`config.mk`:
```
export PLATFORM = ihp-sg13g2
export DESIGN_NAME = pc_unit
export DESIGN_NICKNAME = d
export VERILOG_FILES = /design/src/rtl/c0_pkg.sv /design/src/rtl/pc_unit_ret_stack.sv /design/src/rtl/pc_unit.sv
export SDC_FILE = /design/constraint.sdc
export NUM_CORES = 1
export LEC_CHECK = 0
export BUFFER_PORTS_ARGS = -buffer_cell sg13g2_buf_2
export CORE_ASPECT_RATIO = 1.4
export CORE_MARGIN = 20
export CORE_UTILIZATION = 50
export CTS_CLUSTER_DIAMETER = 50
export DETAILED_ROUTE_END_ITERATION = 16
export PLACE_DENSITY = 0.73
export RECOVER_POWER = 100
export SYNTH_ARGS = -nofsm -noshare
export SYNTH_HDL_FRONTEND = slang
export SYNTH_SLANG_ARGS = --single-unit
```
`constraint.sdc`:
```
create_clock -name CLK -period 2.4 [get_ports CLK]
set_input_delay 0.12 -clock CLK [delete_from_list [all_inputs] [get_ports CLK]]
set_output_delay 0.12 -clock CLK [all_outputs]
set_load 0.02 [all_outputs]
```
`src/rtl/c0_pkg.sv`:
```
// Shared C0 core definitions: default address width, flag indices and a
// constant-friendly ceil(log2) helper.
package c0_pkg;

  localparam int C0_AW_DEFAULT = 8;

  typedef enum logic [2:0] {
    FLG_Z = 3'd0,
    FLG_1 = 3'd1,
    FLG_2 = 3'd2,
    FLG_3 = 3'd3,
    FLG_4 = 3'd4,
    FLG_5 = 3'd5,
    FLG_6 = 3'd6,
    FLG_7 = 3'd7
  } flag_e;

  function automatic int clog2(input int value);
    int r;
    r = 0;
    for (int i = 0; i < 31; i++) begin
      if ((1 << i) < value) r = i + 1;
    end
    return r;
  endfunction

endpackage

```
`src/rtl/pc_unit_ret_stack.sv`:
```
// Return-address LIFO: DEPTH entries of AW bits, combinational top-of-stack.
// Push into a full stack and pop from an empty one are ignored.
module ret_stack
  import c0_pkg::*;
#(
  parameter int AW    = C0_AW_DEFAULT,
  parameter int DEPTH = 4
) (
  input  logic                 CLK,
  input  logic                 RST_N,
  input  logic                 push,
  input  logic                 pop,
  input  logic [AW-1:0]        din,
  output logic [AW-1:0]        dout,
  output logic [clog2(DEPTH):0] count,
  output logic                 full,
  output logic                 empty
);

  localparam int IW = clog2(DEPTH);
  localparam int CW = IW + 1;

  logic [CW-1:0] count_reg;
  logic [CW-1:0] count_next;
  logic [AW-1:0] mem_reg [DEPTH];
  logic [IW-1:0] wr_idx;
  logic [IW-1:0] rd_idx;

  assign wr_idx = count_reg[IW-1:0];
  assign rd_idx = wr_idx - IW'(1);
  assign full   = (count_reg == CW'(DEPTH));
  assign empty  = (count_reg == '0);
  assign count  = count_reg;
  assign dout   = mem_reg[rd_idx];

  always_comb begin
    count_next = count_reg;
    if (push && !full)       count_next = count_reg + CW'(1);
    else if (pop && !empty)  count_next = count_reg - CW'(1);
  end

  always_ff @(posedge CLK) begin
    if (!RST_N) count_reg <= '0;
    else        count_reg <= count_next;
  end

  // Contents are left unreset; only the pointer defines validity.
  for (genvar gi = 0; gi < DEPTH; gi++) begin : g_entry
    always_ff @(posedge CLK) begin
      if (push && !full && wr_idx == IW'(gi)) mem_reg[gi] <= din;
    end
  end

endmodule

```
`src/rtl/pc_unit.sv`:
```
// Program counter for the C0 core: flag-conditioned JMP/CALL, RET through a
// return stack, stall hold and sticky stack-error flags.
module pc_unit
  import c0_pkg::*;
#(
  parameter int            AW        = C0_AW_DEFAULT,
  parameter int            DEPTH     = 4,
  parameter logic [AW-1:0] RESET_VEC = '0
) (
  input  logic                  CLK,
  input  logic                  RST_N,
  input  logic                  STALL,
  input  logic                  JMP_INST,
  input  logic                  CALL_INST,
  input  logic                  RET_INST,
  input  logic [3:0]            OP,
  input  logic [7:0]            FLAGS,
  input  logic [AW-1:0]         TARGET,
  output logic [AW-1:0]         ADDR,
  output logic [clog2(DEPTH):0] SP,
  output logic                  STK_OVF,
  output logic                  STK_UNF
);

  logic [AW-1:0] addr_reg, addr_next, addr_inc;
  logic          ovf_reg, ovf_next;
  logic          unf_reg, unf_next;
  logic          push, pop;
  logic [AW-1:0] stk_top;
  logic          stk_full, stk_empty;
  logic          cond;
  flag_e         flag_sel;

  assign flag_sel = flag_e'(OP[2:0]);
  assign cond     = (FLAGS[flag_sel] == OP[3]);
  assign addr_inc = addr_reg + AW'(1);

  ret_stack #(.AW(AW), .DEPTH(DEPTH)) u_stack (
    .CLK   (CLK),
    .RST_N (RST_N),
    .push  (push),
    .pop   (pop),
    .din   (addr_inc),
    .dout  (stk_top),
    .count (SP),
    .full  (stk_full),
    .empty (stk_empty)
  );

  // Priority RET > CALL > JMP; a failed stack op falls through to PC+1.
  always_comb begin
    addr_next = addr_inc;
    ovf_next  = ovf_reg;
    unf_next  = unf_reg;
    push      = 1'b0;
    pop       = 1'b0;
    if (STALL) begin
      addr_next = addr_reg;
    end else if (RET_INST) begin
      if (!stk_empty) begin
        pop       = 1'b1;
        addr_next = stk_top;
      end else begin
        unf_next  = 1'b1;
      end
    end else if (CALL_INST) begin
      if (cond) begin
        if (!stk_full) begin
          push      = 1'b1;
          addr_next = TARGET;
        end else begin
          ovf_next  = 1'b1;
        end
      end
    end else if (JMP_INST && cond) begin
      addr_next = TARGET;
    end
  end

  always_ff @(posedge CLK) begin
    if (!RST_N) begin
      addr_reg <= RESET_VEC;
      ovf_reg  <= 1'b0;
      unf_reg  <= 1'b0;
    end else begin
      addr_reg <= addr_next;
      ovf_reg  <= ovf_next;
      unf_reg  <= unf_next;
    end
  end

  assign ADDR    = addr_reg;
  assign STK_OVF = ovf_reg;
  assign STK_UNF = unf_reg;

endmodule

```
==> impl_metrics.sql, run 1 <==
INSERT INTO impl_metrics (metric_group, metric, value, unit) VALUES
('grt', 'antenna_found_initial', '0', ''),
('grt', 'grt_max_degree', '9', ''),
('sta', 'grt_setup_unrepaired', 'false', ''),
('clock_tree', 'number_of_clock_buffers_inserted_by_tritoncts', '9', ''),
('cells_and_area', 'drive_gt1_share', '9.497', '%'),
('worst_setup_path', 'arrival_time_of_the_worst_setup_path', '2.04', 'ns'),
('clock_tree', 'tritoncts', 'done', ''),
('drt', 'drt_pre_antenna_iters', '4', ''),
('sta', 'timing_worst_slew_pin_value', '0.5647', 'ns'),
('worst_setup_path', 'r2r_cells', '7', ''),
('sta', 'clock_skew', '0.01007', 'ns'),
('floorplan', 'full_die_area', '18270', 'µm²'),
('yosys', 'ys_seq_elements', '45', ''),
('worst_setup_path', 'timing.critical_path.from_type', 'flop', ''),
('clock_tree', 'clk-insertion-delay-late', '0.23', 'ns'),
('drt', 'metal4_length', '228', 'µm'),
('drt', 'drc', '0', ''),
('sta', 'worst_hold_slack', '0.1130', 'ns'),
('drt', 'drt_first_iter_violations', '143', ''),
('floorplan', 'ios', '39', ''),
('worst_setup_path', 'reg2reg_slack', '0.46', 'ns'),
('drt', 'route.layer.metal2.wl', '4782', 'µm'),
('drt', 'routed_wire_length_per_instance', '24.75', 'µm'),
('clock_tree', 'post-cts-setup-buffer-count', '0', ''),
('place', 'io_buffers', '38', ''),
('worst_setup_path', 'reg2reg_from', 'u_stack.count[0]', ''),
('pwr', 'report.power.total', '1.836', 'mW'),
('sta', 'tns', '0', 'ns'),
('sta', 'max_freq', '515.1', 'MHz'),
('floorplan', 'core_area', '8433', 'µm²'),
('yosys', 'share_of_the_synthesized_area_in_the_top_cell_type', '49.09', '%'),
('place', 'gp_weighted_congestion', '0.5168', ''),
('drt', 'route.antenna.remaining_nets', '0', ''),
('cells_and_area', 'diodes', '0', ''),
('drt', 'detail_route.vias_per_cell', '6.089', ''),
('clock_tree', 'cts_sinks', '45', ''),
('place', 'placement.setup.worst_slack', '0.6287', 'ns'),
('floorplan', 'inserted_tap_cell_count', '0', ''),
('yosys', 'post-synth-top-area-cell', 'sg13g2_dfrbpq_1', ''),
('cells_and_area', 'layout.core_utilization', '62.11', '%'),
('clock_tree', 'cts-htree-levels', '3', ''),
('clock_tree', 'hold_fix_buffer_count_after_cts', '0', ''),
('sta', 'setup_viol', '0', ''),
('drt', 'routed_wl', '8859', 'µm'),
('yosys', 'synthFlopType', 'sg13g2_dfrbpq_1', ''),
('worst_setup_path', 'critPathLaunch', 'u_stack.count[0]', ''),
('sta', 'worst_path_setup_slack_after_routing', '0.4585', 'ns'),
('yosys', 'ys_seq_area_share', '49.09', '%'),
('sta', 'final_hold_viol_count', '0', ''),
('clock_tree', 'root_buffer', 'sg13g2_buf_4', ''),
('yosys', 'postSynthAreaPerCell', '17.21', 'µm²'),
('clock_tree', 'postCtsResizedCells', '0', ''),
('pwr', 'power_leakage', '220.9', 'nW'),
('outcome', 'run_status', 'finished clean', ''),
('grt', 'grt_pass1_wl', '13750', 'µm'),
('worst_setup_path', 'crit_type', 'reg -> reg', ''),
('pwr', 'pwr_per_cell_area', '350.6', 'nW/µm²'),
('floorplan', 'placementRows', '28', ''),
('pwr', 'vdd_ir_drop_max', '2.695', 'mV'),
('sta', 'number_of_max_fanout_violations_in_the_final_report', '0', ''),
('floorplan', 'die_h', '152.1', 'µm'),
('sta', 'timing.final.max_slew_violations', '0', ''),
('place', 'place.detailed.hpwl', '6981', 'µm'),
('grt', 'grt_use_total', '6.858', '%'),
('sta', 'timing.final.crit_share', '80.89', '%'),
('floorplan', 'die_width', '120.1', 'µm'),
('cells_and_area', 'largest_reg_flops', '32', ''),
('worst_setup_path', 'crit_fanout', '8', ''),
('worst_setup_path', 'endpoint_of_the_worst_slack_reg_to_reg_timing_path', 'u_stack.mem_reg[1][3]', ''),
('grt', 'overflow', '0', ''),
('sta', 'post_route_minimum_period', '1.941', 'ns');
==> kinds of logic after synthesis <==
kind of cell / Yosys count / synth area share, %
compound gates: 87 / 18.14
mux: 17 / 10.42
buf+inv: 22 / 3.758
xor+xnor: 10 / 3.232
flops: 45 / 49.09
simple gates: 79 / 15.19
other cells: 1 / 0.1616
==> area by class of cell <==
cell class              instances  area, µm²
clock buffers                   9      130.6
inverters                       9      48.99
fillers                       445       3195
multi-input cells             193       2074
clock inverters                 3      16.33
tie cells                      45      326.6
flip-flops and latches         45       2205
repair buffers                 54      437.3
==> synth_stat cells (all sizes together), types with 2 or more instances <==
| master | n |
|---|---|
| a21oi | 59 |
| a221oi | 3 |
| a22oi | 3 |
| and4 | 2 |
| buf | 13 |
| dfrbpq | 45 |
| inv | 9 |
| mux2 | 9 |
| mux4 | 8 |
| nand2 | 12 |
| nand2b | 6 |
| nand3 | 5 |
| nor2 | 39 |
| nor3 | 9 |
| o21ai | 21 |
| xnor2 | 4 |
| xor2 | 6 |
==> stage by stage <==
step / instance area, µm² / std cells
after floorplan: 4810 / 305
after global placement: 5153 / 346
after detailed placement: 5153 / 346
after CTS: 5300 / 358
after global routing: 5238 / 358
final: 5238 / 358
==> per-layer routing <==
metal / vias to the layer above / part of all wire, % / global-route usage [%]
Metal1: 1126 / - / -
Metal2: 1010 / 54 / 18.04
Metal3: 44 / 43 / 10.15
Metal4: 0 / 2.6 / 0.1015
Metal5: - / 0 / 0
==> where the power goes <==
group / switching [mW] / internal [mW]
Combinational: 0.144 / 0.111
Clock: 0.167 / 0.142
Sequential: 0.0603 / 1.21
Total: 0.371 / 1.46
==> how the worst min path moves through the flow <==
stage / from / endpoint / slack (ns) / cells past startpoint
2_1_floorplan: RST_N / ADDR[1] / 0.21 / 2
3_3_place_gp: STK_UNF / STK_UNF / 0.28 / 2
3_5_place_dp: STK_UNF / STK_UNF / 0.28 / 2
4_1_cts: RST_N / ADDR[7] / 0.10 / 3
5_1_grt: RST_N / ADDR[5] / 0.09 / 3
6_report: RST_N / ADDR[7] / 0.11 / 3
==> placed cells by master, fill, tap and decap left out, drive strengths merged <==
cell type and count:
buf 63, tiehi 45, and3 1, nor4 1, xnor2 4, o21ai 21
and2 1, a21oi 59, inv 12, or2 1, nor2 39, nand2b 6
nand3 5, a22oi 3, nor3 9, mux4 8, nand4 1, dfrbpq 45
a221oi 3, xor2 6, a21o 1, nand2 12, and4 2, mux2 9
nand3b 1
==> worst max-delay path, cell delays in order (launching register included) <==
cell,delay [ns]
sg13g2_dfrbpq_1,0.36
sg13g2_buf_1,0.27
sg13g2_inv_1,0.23
sg13g2_nor4_1,0.40
sg13g2_buf_1,0.24
sg13g2_buf_1,0.17
sg13g2_nor2_1,0.06
sg13g2_a21oi_1,0.07
Note: power is estimated with default switching activity, not from simulation.
==> run 2: changes to the inputs <==
==> constraint.sdc (replaced) <==
create_clock -name CLK -period 1.8 [get_ports CLK]
set_input_delay 0.09 -clock CLK [delete_from_list [all_inputs] [get_ports CLK]]
set_output_delay 0.09 -clock CLK [all_outputs]
set_load 0.02 [all_outputs]
==> impl_metrics.sql, run 2 (synthesized netlist as in run 1, its figures left out) <==
INSERT INTO impl_metrics (metric_group, metric, value, unit) VALUES
('worst_setup_path', 'critPathLaunch', 'OP[1]', ''),
('outcome', 'run_status', 'finished clean', ''),
('grt', 'overflow', '0', ''),
('worst_setup_path', 'reg2reg_slack', '0.34', 'ns'),
('cells_and_area', 'diodes', '0', ''),
('pwr', 'power_report.internal_total', '1.955', 'mW'),
('sta', 'worst_hold_slack', '0.06994', 'ns'),
('drt', 'routed_wl', '8641', 'µm'),
('clock_tree', 'postCtsResizedCells', '0', ''),
('worst_setup_path', 'reg2reg_from', 'u_stack.count[0]', ''),
('cells_and_area', 'mostFrequentLayoutCell', 'sg13g2_a21oi_1', ''),
('grt', 'global_route.usage.metal3', '10.52', '%'),
('sta', 'timing_worst_slew_pin_value', '0.5091', 'ns'),
('clock_tree', 'cts_sinks', '45', ''),
('sta', 'grt_setup_unrepaired', 'false', ''),
('worst_setup_path', 'critPathSlowestCell', 'sg13g2_nor4_1', ''),
('cells_and_area', 'largest_reg_flops', '32', ''),
('floorplan', 'core_area', '8433', 'µm²'),
('clock_tree', 'cts-htree-levels', '3', ''),
('drt', 'route.antenna.remaining_nets', '0', ''),
('pwr', 'vdd_ir_drop_max', '3.846', 'mV'),
('pwr', 'pwr_per_cell_area', '463.6', 'nW/µm²'),
('drt', 'num_vias', '2167', ''),
('sta', 'timing.final.crit_share', '83.44', '%'),
('pwr', 'p_seq_share', '69.1', '%'),
('floorplan', 'die_width', '120.1', 'µm'),
('floorplan', 'initial_utilization', '53.25', '%'),
('pwr', 'power.clock.fraction', '16.9', '%'),
('clock_tree', 'hold_fix_buffer_count_after_cts', '0', ''),
('worst_setup_path', 'path_common_cell', 'sg13g2_buf_1', ''),
('worst_setup_path', 'timing.critical_path.required', '1.90', 'ns'),
('sta', 'tns', '0', 'ns'),
('pwr', 'power_switching_share', '20.05', '%'),
('worst_setup_path', 'timing.critical_path.from_type', 'primary input', ''),
('drt', 'routed_wire_length_per_instance', '23.87', 'µm'),
('clock_tree', 'tritoncts', 'done', ''),
('worst_setup_path', 'crit_fanout', '6', ''),
('sta', 'setup_viol', '0', ''),
('drt', 'drt_pre_antenna_iters', '4', ''),
('cells_and_area', 'fillCellCount', '462', ''),
('clock_tree', 'max-clock-path-buffers', '2', ''),
('min_path', 'hold_path_class', 'in -> reg', ''),
('floorplan', 'placementRows', '28', ''),
('grt', 'grt_pass1_vias', '2179', ''),
('cells_and_area', 'drive_gt1_share', '9.669', '%'),
('cells_and_area', 'synthToLayoutAreaGrowth', '17.45', '%'),
('grt', 'global_route.peak_usage_layer', 'Metal2', ''),
('sta', 'post_route_minimum_period', '1.502', 'ns'),
('drt', 'drc', '0', ''),
('worst_setup_path', 'r2r_cells', '6', ''),
('sta', 'max_freq', '665.8', 'MHz'),
('grt', 'grt_use_total', '6.931', '%'),
('worst_setup_path', 'max_stage_delay', '0.37', 'ns'),
('clock_tree', 'number_of_clock_buffers_inserted_by_tritoncts', '9', ''),
('worst_setup_path', 'arrival_time_of_the_worst_setup_path', '1.61', 'ns'),
('cells_and_area', 'layout.core_utilization', '62.54', '%'),
('grt', 'antenna_found_initial', '0', ''),
('min_path', 'min-delay-start', 'STALL', ''),
('sta', 'relSlewSlack', '79.70', '%'),
('cells_and_area', 'finish.net_count', '387', ''),
('place', 'gp_weighted_congestion', '0.5188', ''),
('sta', 'number_of_max_fanout_violations_in_the_final_report', '0', ''),
('place', 'io_buffers', '38', ''),
('floorplan', 'ios', '39', ''),
('sta', 'timing.final.max_slew_violations', '0', ''),
('grt', 'grt_max_degree', '9', ''),
('drt', 'detail_route.vias_per_cell', '5.986', ''),
('clock_tree', 'post-cts-setup-buffer-count', '0', ''),
('floorplan', 'die_h', '152.1', 'µm'),
('run', 'timing.max_cap.violations', '0', ''),
('pwr', 'power_leakage', '217.1', 'nW'),
('worst_setup_path', 'crit_type', 'in -> reg', ''),
('worst_setup_path', 'endpoint_of_the_worst_slack_reg_to_reg_timing_path', 'u_stack.mem_reg[0][5]', ''),
('floorplan', 'full_die_area', '18270', 'µm²'),
('drt', 'drt_first_iter_violations', '117', ''),
('sta', 'final_hold_viol_count', '0', ''),
('pwr', 'power.switching', '0.4903', 'mW'),
('worst_setup_path', 'crit_path_cell_trace', 'buf_2 > mux2_1 > mux4_1 > xor2_1 > buf_1 > nor4_1 > buf_1 > nor2_1 > a21oi_1', ''),
('cells_and_area', 'layout_common_cells', 'sg13g2_a21oi_1, sg13g2_dfrbpq_1, sg13g2_tiehi', ''),
('min_path', 'hold-path-endpoint', 'ADDR[1]', ''),
('grt', 'grt_util_metal2', '17.99', '%'),
('sta', 'clock_skew', '0.006261', 'ns'),
('pwr', 'share_comb_of_total_power', '14.0', '%'),
('clock_tree', 'path_clk_slew', '0.05', 'ns'),
('grt', 'grt_pass1_wl', '13950', 'µm'),
('pwr', 'report.power.total', '2.445', 'mW'),
('place', 'place.detailed.hpwl', '6785', 'µm'),
('clock_tree', 'clk-insertion-delay-late', '0.24', 'ns'),
('floorplan', 'inserted_tap_cell_count', '0', ''),
('worst_setup_path', 'end_kind', 'flop', ''),
('clock_tree', 'root_buffer', 'sg13g2_buf_4', ''),
('min_path', 'whs_path_depth', '3', ''),
('grt', 'grt_use_metal4', '0', '%');
[run 2: cell count changes in the layout (fill, tap and decap cells not counted)]
| cell | change |
|---|---|
| sg13g2_nor3_2 | +1 |
| sg13g2_buf_1 | +4 |
| sg13g2_nor3_1 | -1 |
[run 2: power groups by stage]
stage	clock network, mW	logic, mW	registers (mW)
finish	0.414	0.343	1.69
global route	0.461	0.384	1.70
CTS	0.424	0.350	1.69
detailed placement	0	0.348	1.71
global placement	0	0.338	1.70
floorplan	0	0.238	1.70
[run 2: metrics by stage]
step | std cells | instance area (µm²) | worst slack [ns]
2_1_floorplan | 305 | 4810 | 0.4897
3_3_place_gp | 350 | 5213 | 0.2328
3_5_place_dp | 350 | 5213 | 0.1635
4_1_cts | 362 | 5360 | 0.4171
5_1_grt | 362 | 5274 | 0.1802
6_report | 362 | 5274 | 0.2980
[run 2: critical path, delay by kind of cell]
family / cells / cell delay, ns
compound gates: 1 / 0.08
xor+xnor: 1 / 0.16
buf+inv: 3 / 0.46
mux: 2 / 0.40
simple gates: 2 / 0.43
[run 2: layout make-up]
cell class	count	area, µm²	area share (%)
sequential	45	2205	41.80
multi-input combinational	193	2081	39.46
timing repair buffer	58	466.3	8.841
tie	45	326.6	6.192
clock buffer	9	130.6	2.477
inverter	9	48.99	0.9288
clock inverter	3	16.33	0.3096
[run 2: worst max path at each step]
| stage | endpoint | cells after the start | slack, ns |
|---|---|---|---|
| after floorplan | u_stack.mem_reg[0][4] | 7 | 0.49 |
| after global placement | u_stack.count[0] | 9 | 0.23 |
| after detailed placement | u_stack.count[0] | 9 | 0.16 |
| after CTS | u_stack.count[0] | 9 | 0.42 |
| after global routing | u_stack.mem_reg[0][5] | 6 | 0.18 |
| final | u_stack.mem_reg[1][3] | 9 | 0.30 |
[run 2: routing by layer]
metal	wire [µm]	vias up
Metal1	-	1128
Metal2	4546	988
Metal3	3779	51
Metal4	315	0
Metal5	0	-
==> run 3: changes to the inputs <==
--- a/config.mk
+++ b/config.mk
@@ -11,7 +11,7 @@
 export CORE_UTILIZATION = 50
 export CTS_CLUSTER_DIAMETER = 50
 export DETAILED_ROUTE_END_ITERATION = 16
-export PLACE_DENSITY = 0.73
+export PLACE_DENSITY = 0.75
 export RECOVER_POWER = 100
 export SYNTH_ARGS = -nofsm -noshare
 export SYNTH_HDL_FRONTEND = slang
==> constraint.sdc (replaced) <==
create_clock -name CLK -period 1.3 [get_ports CLK]
set_input_delay 0.065 -clock CLK [delete_from_list [all_inputs] [get_ports CLK]]
set_output_delay 0.065 -clock CLK [all_outputs]
set_load 0.02 [all_outputs]
==> impl_metrics.sql, run 3 (synthesized netlist as in run 1, its figures left out) <==
INSERT INTO impl_metrics (metric_group, metric, value, unit) VALUES
('sta', 'post_route_minimum_period', '1.192', 'ns'),
('sta', 'relSlewSlack', '88.27', '%'),
('clock_tree', 'path_clk_slew', '0.04', 'ns'),
('clock_tree', 'clk-insertion-delay-late', '0.23', 'ns'),
('floorplan', 'core_area', '8433', 'µm²'),
('sta', 'grt_setup_unrepaired', 'false', ''),
('drt', 'routed_wire_length_per_instance', '23.35', 'µm'),
('floorplan', 'full_die_area', '18270', 'µm²'),
('floorplan', 'ios', '39', ''),
('pwr', 'report.power.total', '3.419', 'mW'),
('place', 'io_buffers', '38', ''),
('min_path', 'hold_path_class', 'in -> reg', ''),
('sta', 'number_of_max_fanout_violations_in_the_final_report', '0', ''),
('pwr', 'vdd_ir_drop_max', '3.804', 'mV'),
('clock_tree', 'max-clock-path-buffers', '2', ''),
('worst_setup_path', 'crit_path_cell_trace', 'nor2_1 > and3_1 > or2_1 > o21ai_1 > a22oi_1 > a21oi_1', ''),
('cells_and_area', 'diodes', '0', ''),
('cells_and_area', 'drive_gt1_share', '12.43', '%'),
('grt', 'grt_use_total', '6.796', '%'),
('outcome', 'run_status', 'finished clean', ''),
('clock_tree', 'number_of_clock_buffers_inserted_by_tritoncts', '9', ''),
('worst_setup_path', 'max_stage_delay', '0.24', 'ns'),
('cells_and_area', 'mostFrequentLayoutCell', 'sg13g2_a21oi_1', ''),
('sta', 'setup_viol', '0', ''),
('place', 'post_dp_cell_area', '5378', 'µm²'),
('clock_tree', 'post-cts-setup-buffer-count', '0', ''),
('drt', 'drt_pre_antenna_iters', '4', ''),
('sta', 'timing_worst_slew_pin_value', '0.2940', 'ns'),
('floorplan', 'initial_utilization', '53.25', '%'),
('grt', 'grt_pass1_wl', '13890', 'µm'),
('cells_and_area', 'synthToLayoutAreaGrowth', '21.62', '%'),
('sta', 'clock_skew', '0.003519', 'ns'),
('sta', 'timing.final.max_slew_violations', '0', ''),
('drt', 'num_vias', '2225', ''),
('clock_tree', 'root_buffer', 'sg13g2_buf_4', ''),
('pwr', 'pwr_per_cell_area', '626.0', 'nW/µm²'),
('worst_setup_path', 'critPathSlowestCell', 'sg13g2_dfrbpq_1', ''),
('place', 'place.detailed.hpwl', '7130', 'µm'),
('drt', 'routed_wl', '8825', 'µm'),
('cells_and_area', 'final_cell_area', '5461', 'µm²'),
('clock_tree', 'tritoncts', 'done', ''),
('sta', 'final_hold_viol_count', '0', ''),
('drt', 'route.antenna.remaining_nets', '0', ''),
('sta', 'worst_path_setup_slack_after_routing', '0.1078', 'ns'),
('grt', 'grt_max_degree', '9', ''),
('worst_setup_path', 'timing.critical_path.from_type', 'flop', ''),
('grt', 'antenna_found_initial', '0', ''),
('place', 'gp_weighted_congestion', '0.5387', ''),
('clock_tree', 'cts_sinks', '45', ''),
('floorplan', 'placementRows', '28', ''),
('clock_tree', 'hold_fix_buffer_count_after_cts', '0', ''),
('worst_setup_path', 'timing.critical_path.required', '1.40', 'ns'),
('worst_setup_path', 'crit_fanout', '7', ''),
('drt', 'drc', '0', ''),
('grt', 'overflow', '0', ''),
('floorplan', 'die_width', '120.1', 'µm'),
('cells_and_area', 'layout_common_cells', 'sg13g2_a21oi_1, sg13g2_tiehi, sg13g2_dfrbpq_1', ''),
('clock_tree', 'cts-htree-levels', '3', ''),
('floorplan', 'die_h', '152.1', 'µm'),
('pwr', 'power_leakage', '209.7', 'nW'),
('cells_and_area', 'largest_reg_flops', '32', ''),
('worst_setup_path', 'crit_type', 'reg -> reg', ''),
('grt', 'grt_pass1_vias', '2280', ''),
('drt', 'detail_route.vias_per_cell', '5.886', ''),
('floorplan', 'inserted_tap_cell_count', '0', ''),
('cells_and_area', 'finish.net_count', '403', ''),
('sta', 'max_freq', '838.8', 'MHz'),
('run', 'timing.max_cap.violations', '0', ''),
('place', 'placement.setup.worst_slack', '-0.06703', 'ns'),
('sta', 'timing.final.crit_share', '91.71', '%'),
('worst_setup_path', 'arrival_time_of_the_worst_setup_path', '1.29', 'ns'),
('worst_setup_path', 'end_kind', 'flop', ''),
('drt', 'drt_first_iter_violations', '132', '');
==> run 3: per-layer routing <==
layer	global-route usage (%)	up-vias	wire length [µm]
Metal5	0	-	0
Metal1	-	1159	-
Metal3	10.40	51	3921
Metal2	17.53	1015	4643
Metal4	0	0	259
==> run 3: where the power goes <==
| part | switching [mW] | internal (mW) |
|---|---|---|
| Sequential | 0.109 | 2.24 |
| Combinational | 0.282 | 0.231 |
| Clock | 0.295 | 0.261 |
| Total | 0.686 | 2.73 |
==> run 3: through the flow <==
stage               std cells  setup TNS (ns)  hold WS (ns)  util (%)
finish                    378               0       0.06097     64.76
global route              378               0       0.05554     64.76
CTS                       378               0       0.04613     65.51
detailed placement        366         -0.7350        0.2745     63.77
global placement          366        -0.03555        0.2761     63.77
floorplan                 305               0        0.1521         -
==> run 3: path summary, 6_finish.rpt <==
check / start / to / slack, ns / cells after the start
worst min-delay path: RST_N / ADDR[2] / 0.06 / 3
worst max-delay path: u_stack.count[0] / ADDR[4] / 0.11 / 6
worst max register to register: u_stack.count[0] / ADDR[4] / 0.11 / 6
worst min register to register: STK_UNF / STK_UNF / 0.28 / 2
==> run 3: repair_timing <==
action	CTS	global route
gates resized for setup	0	4
endpoints found under the setup margin	0	5
hold endpoints to repair	0	0
==> run 3: critical path: cells and delay by family (launching register included) <==
family           cells  cell delay [ns]
flip-flops           1             0.24
AO/OA/AOI/OAI        3             0.26
AND/OR/NAND/NOR      3             0.57
==> run 3: cell type report <==
class | instances | area, µm²
fill | 450 | 2972
clock buffer | 9 | 130.6
tie | 45 | 326.6
timing repair buffer | 74 | 642.3
inverter | 9 | 48.99
sequential | 45 | 2208
clock inverter | 3 | 16.33
multi-input combinational | 193 | 2088
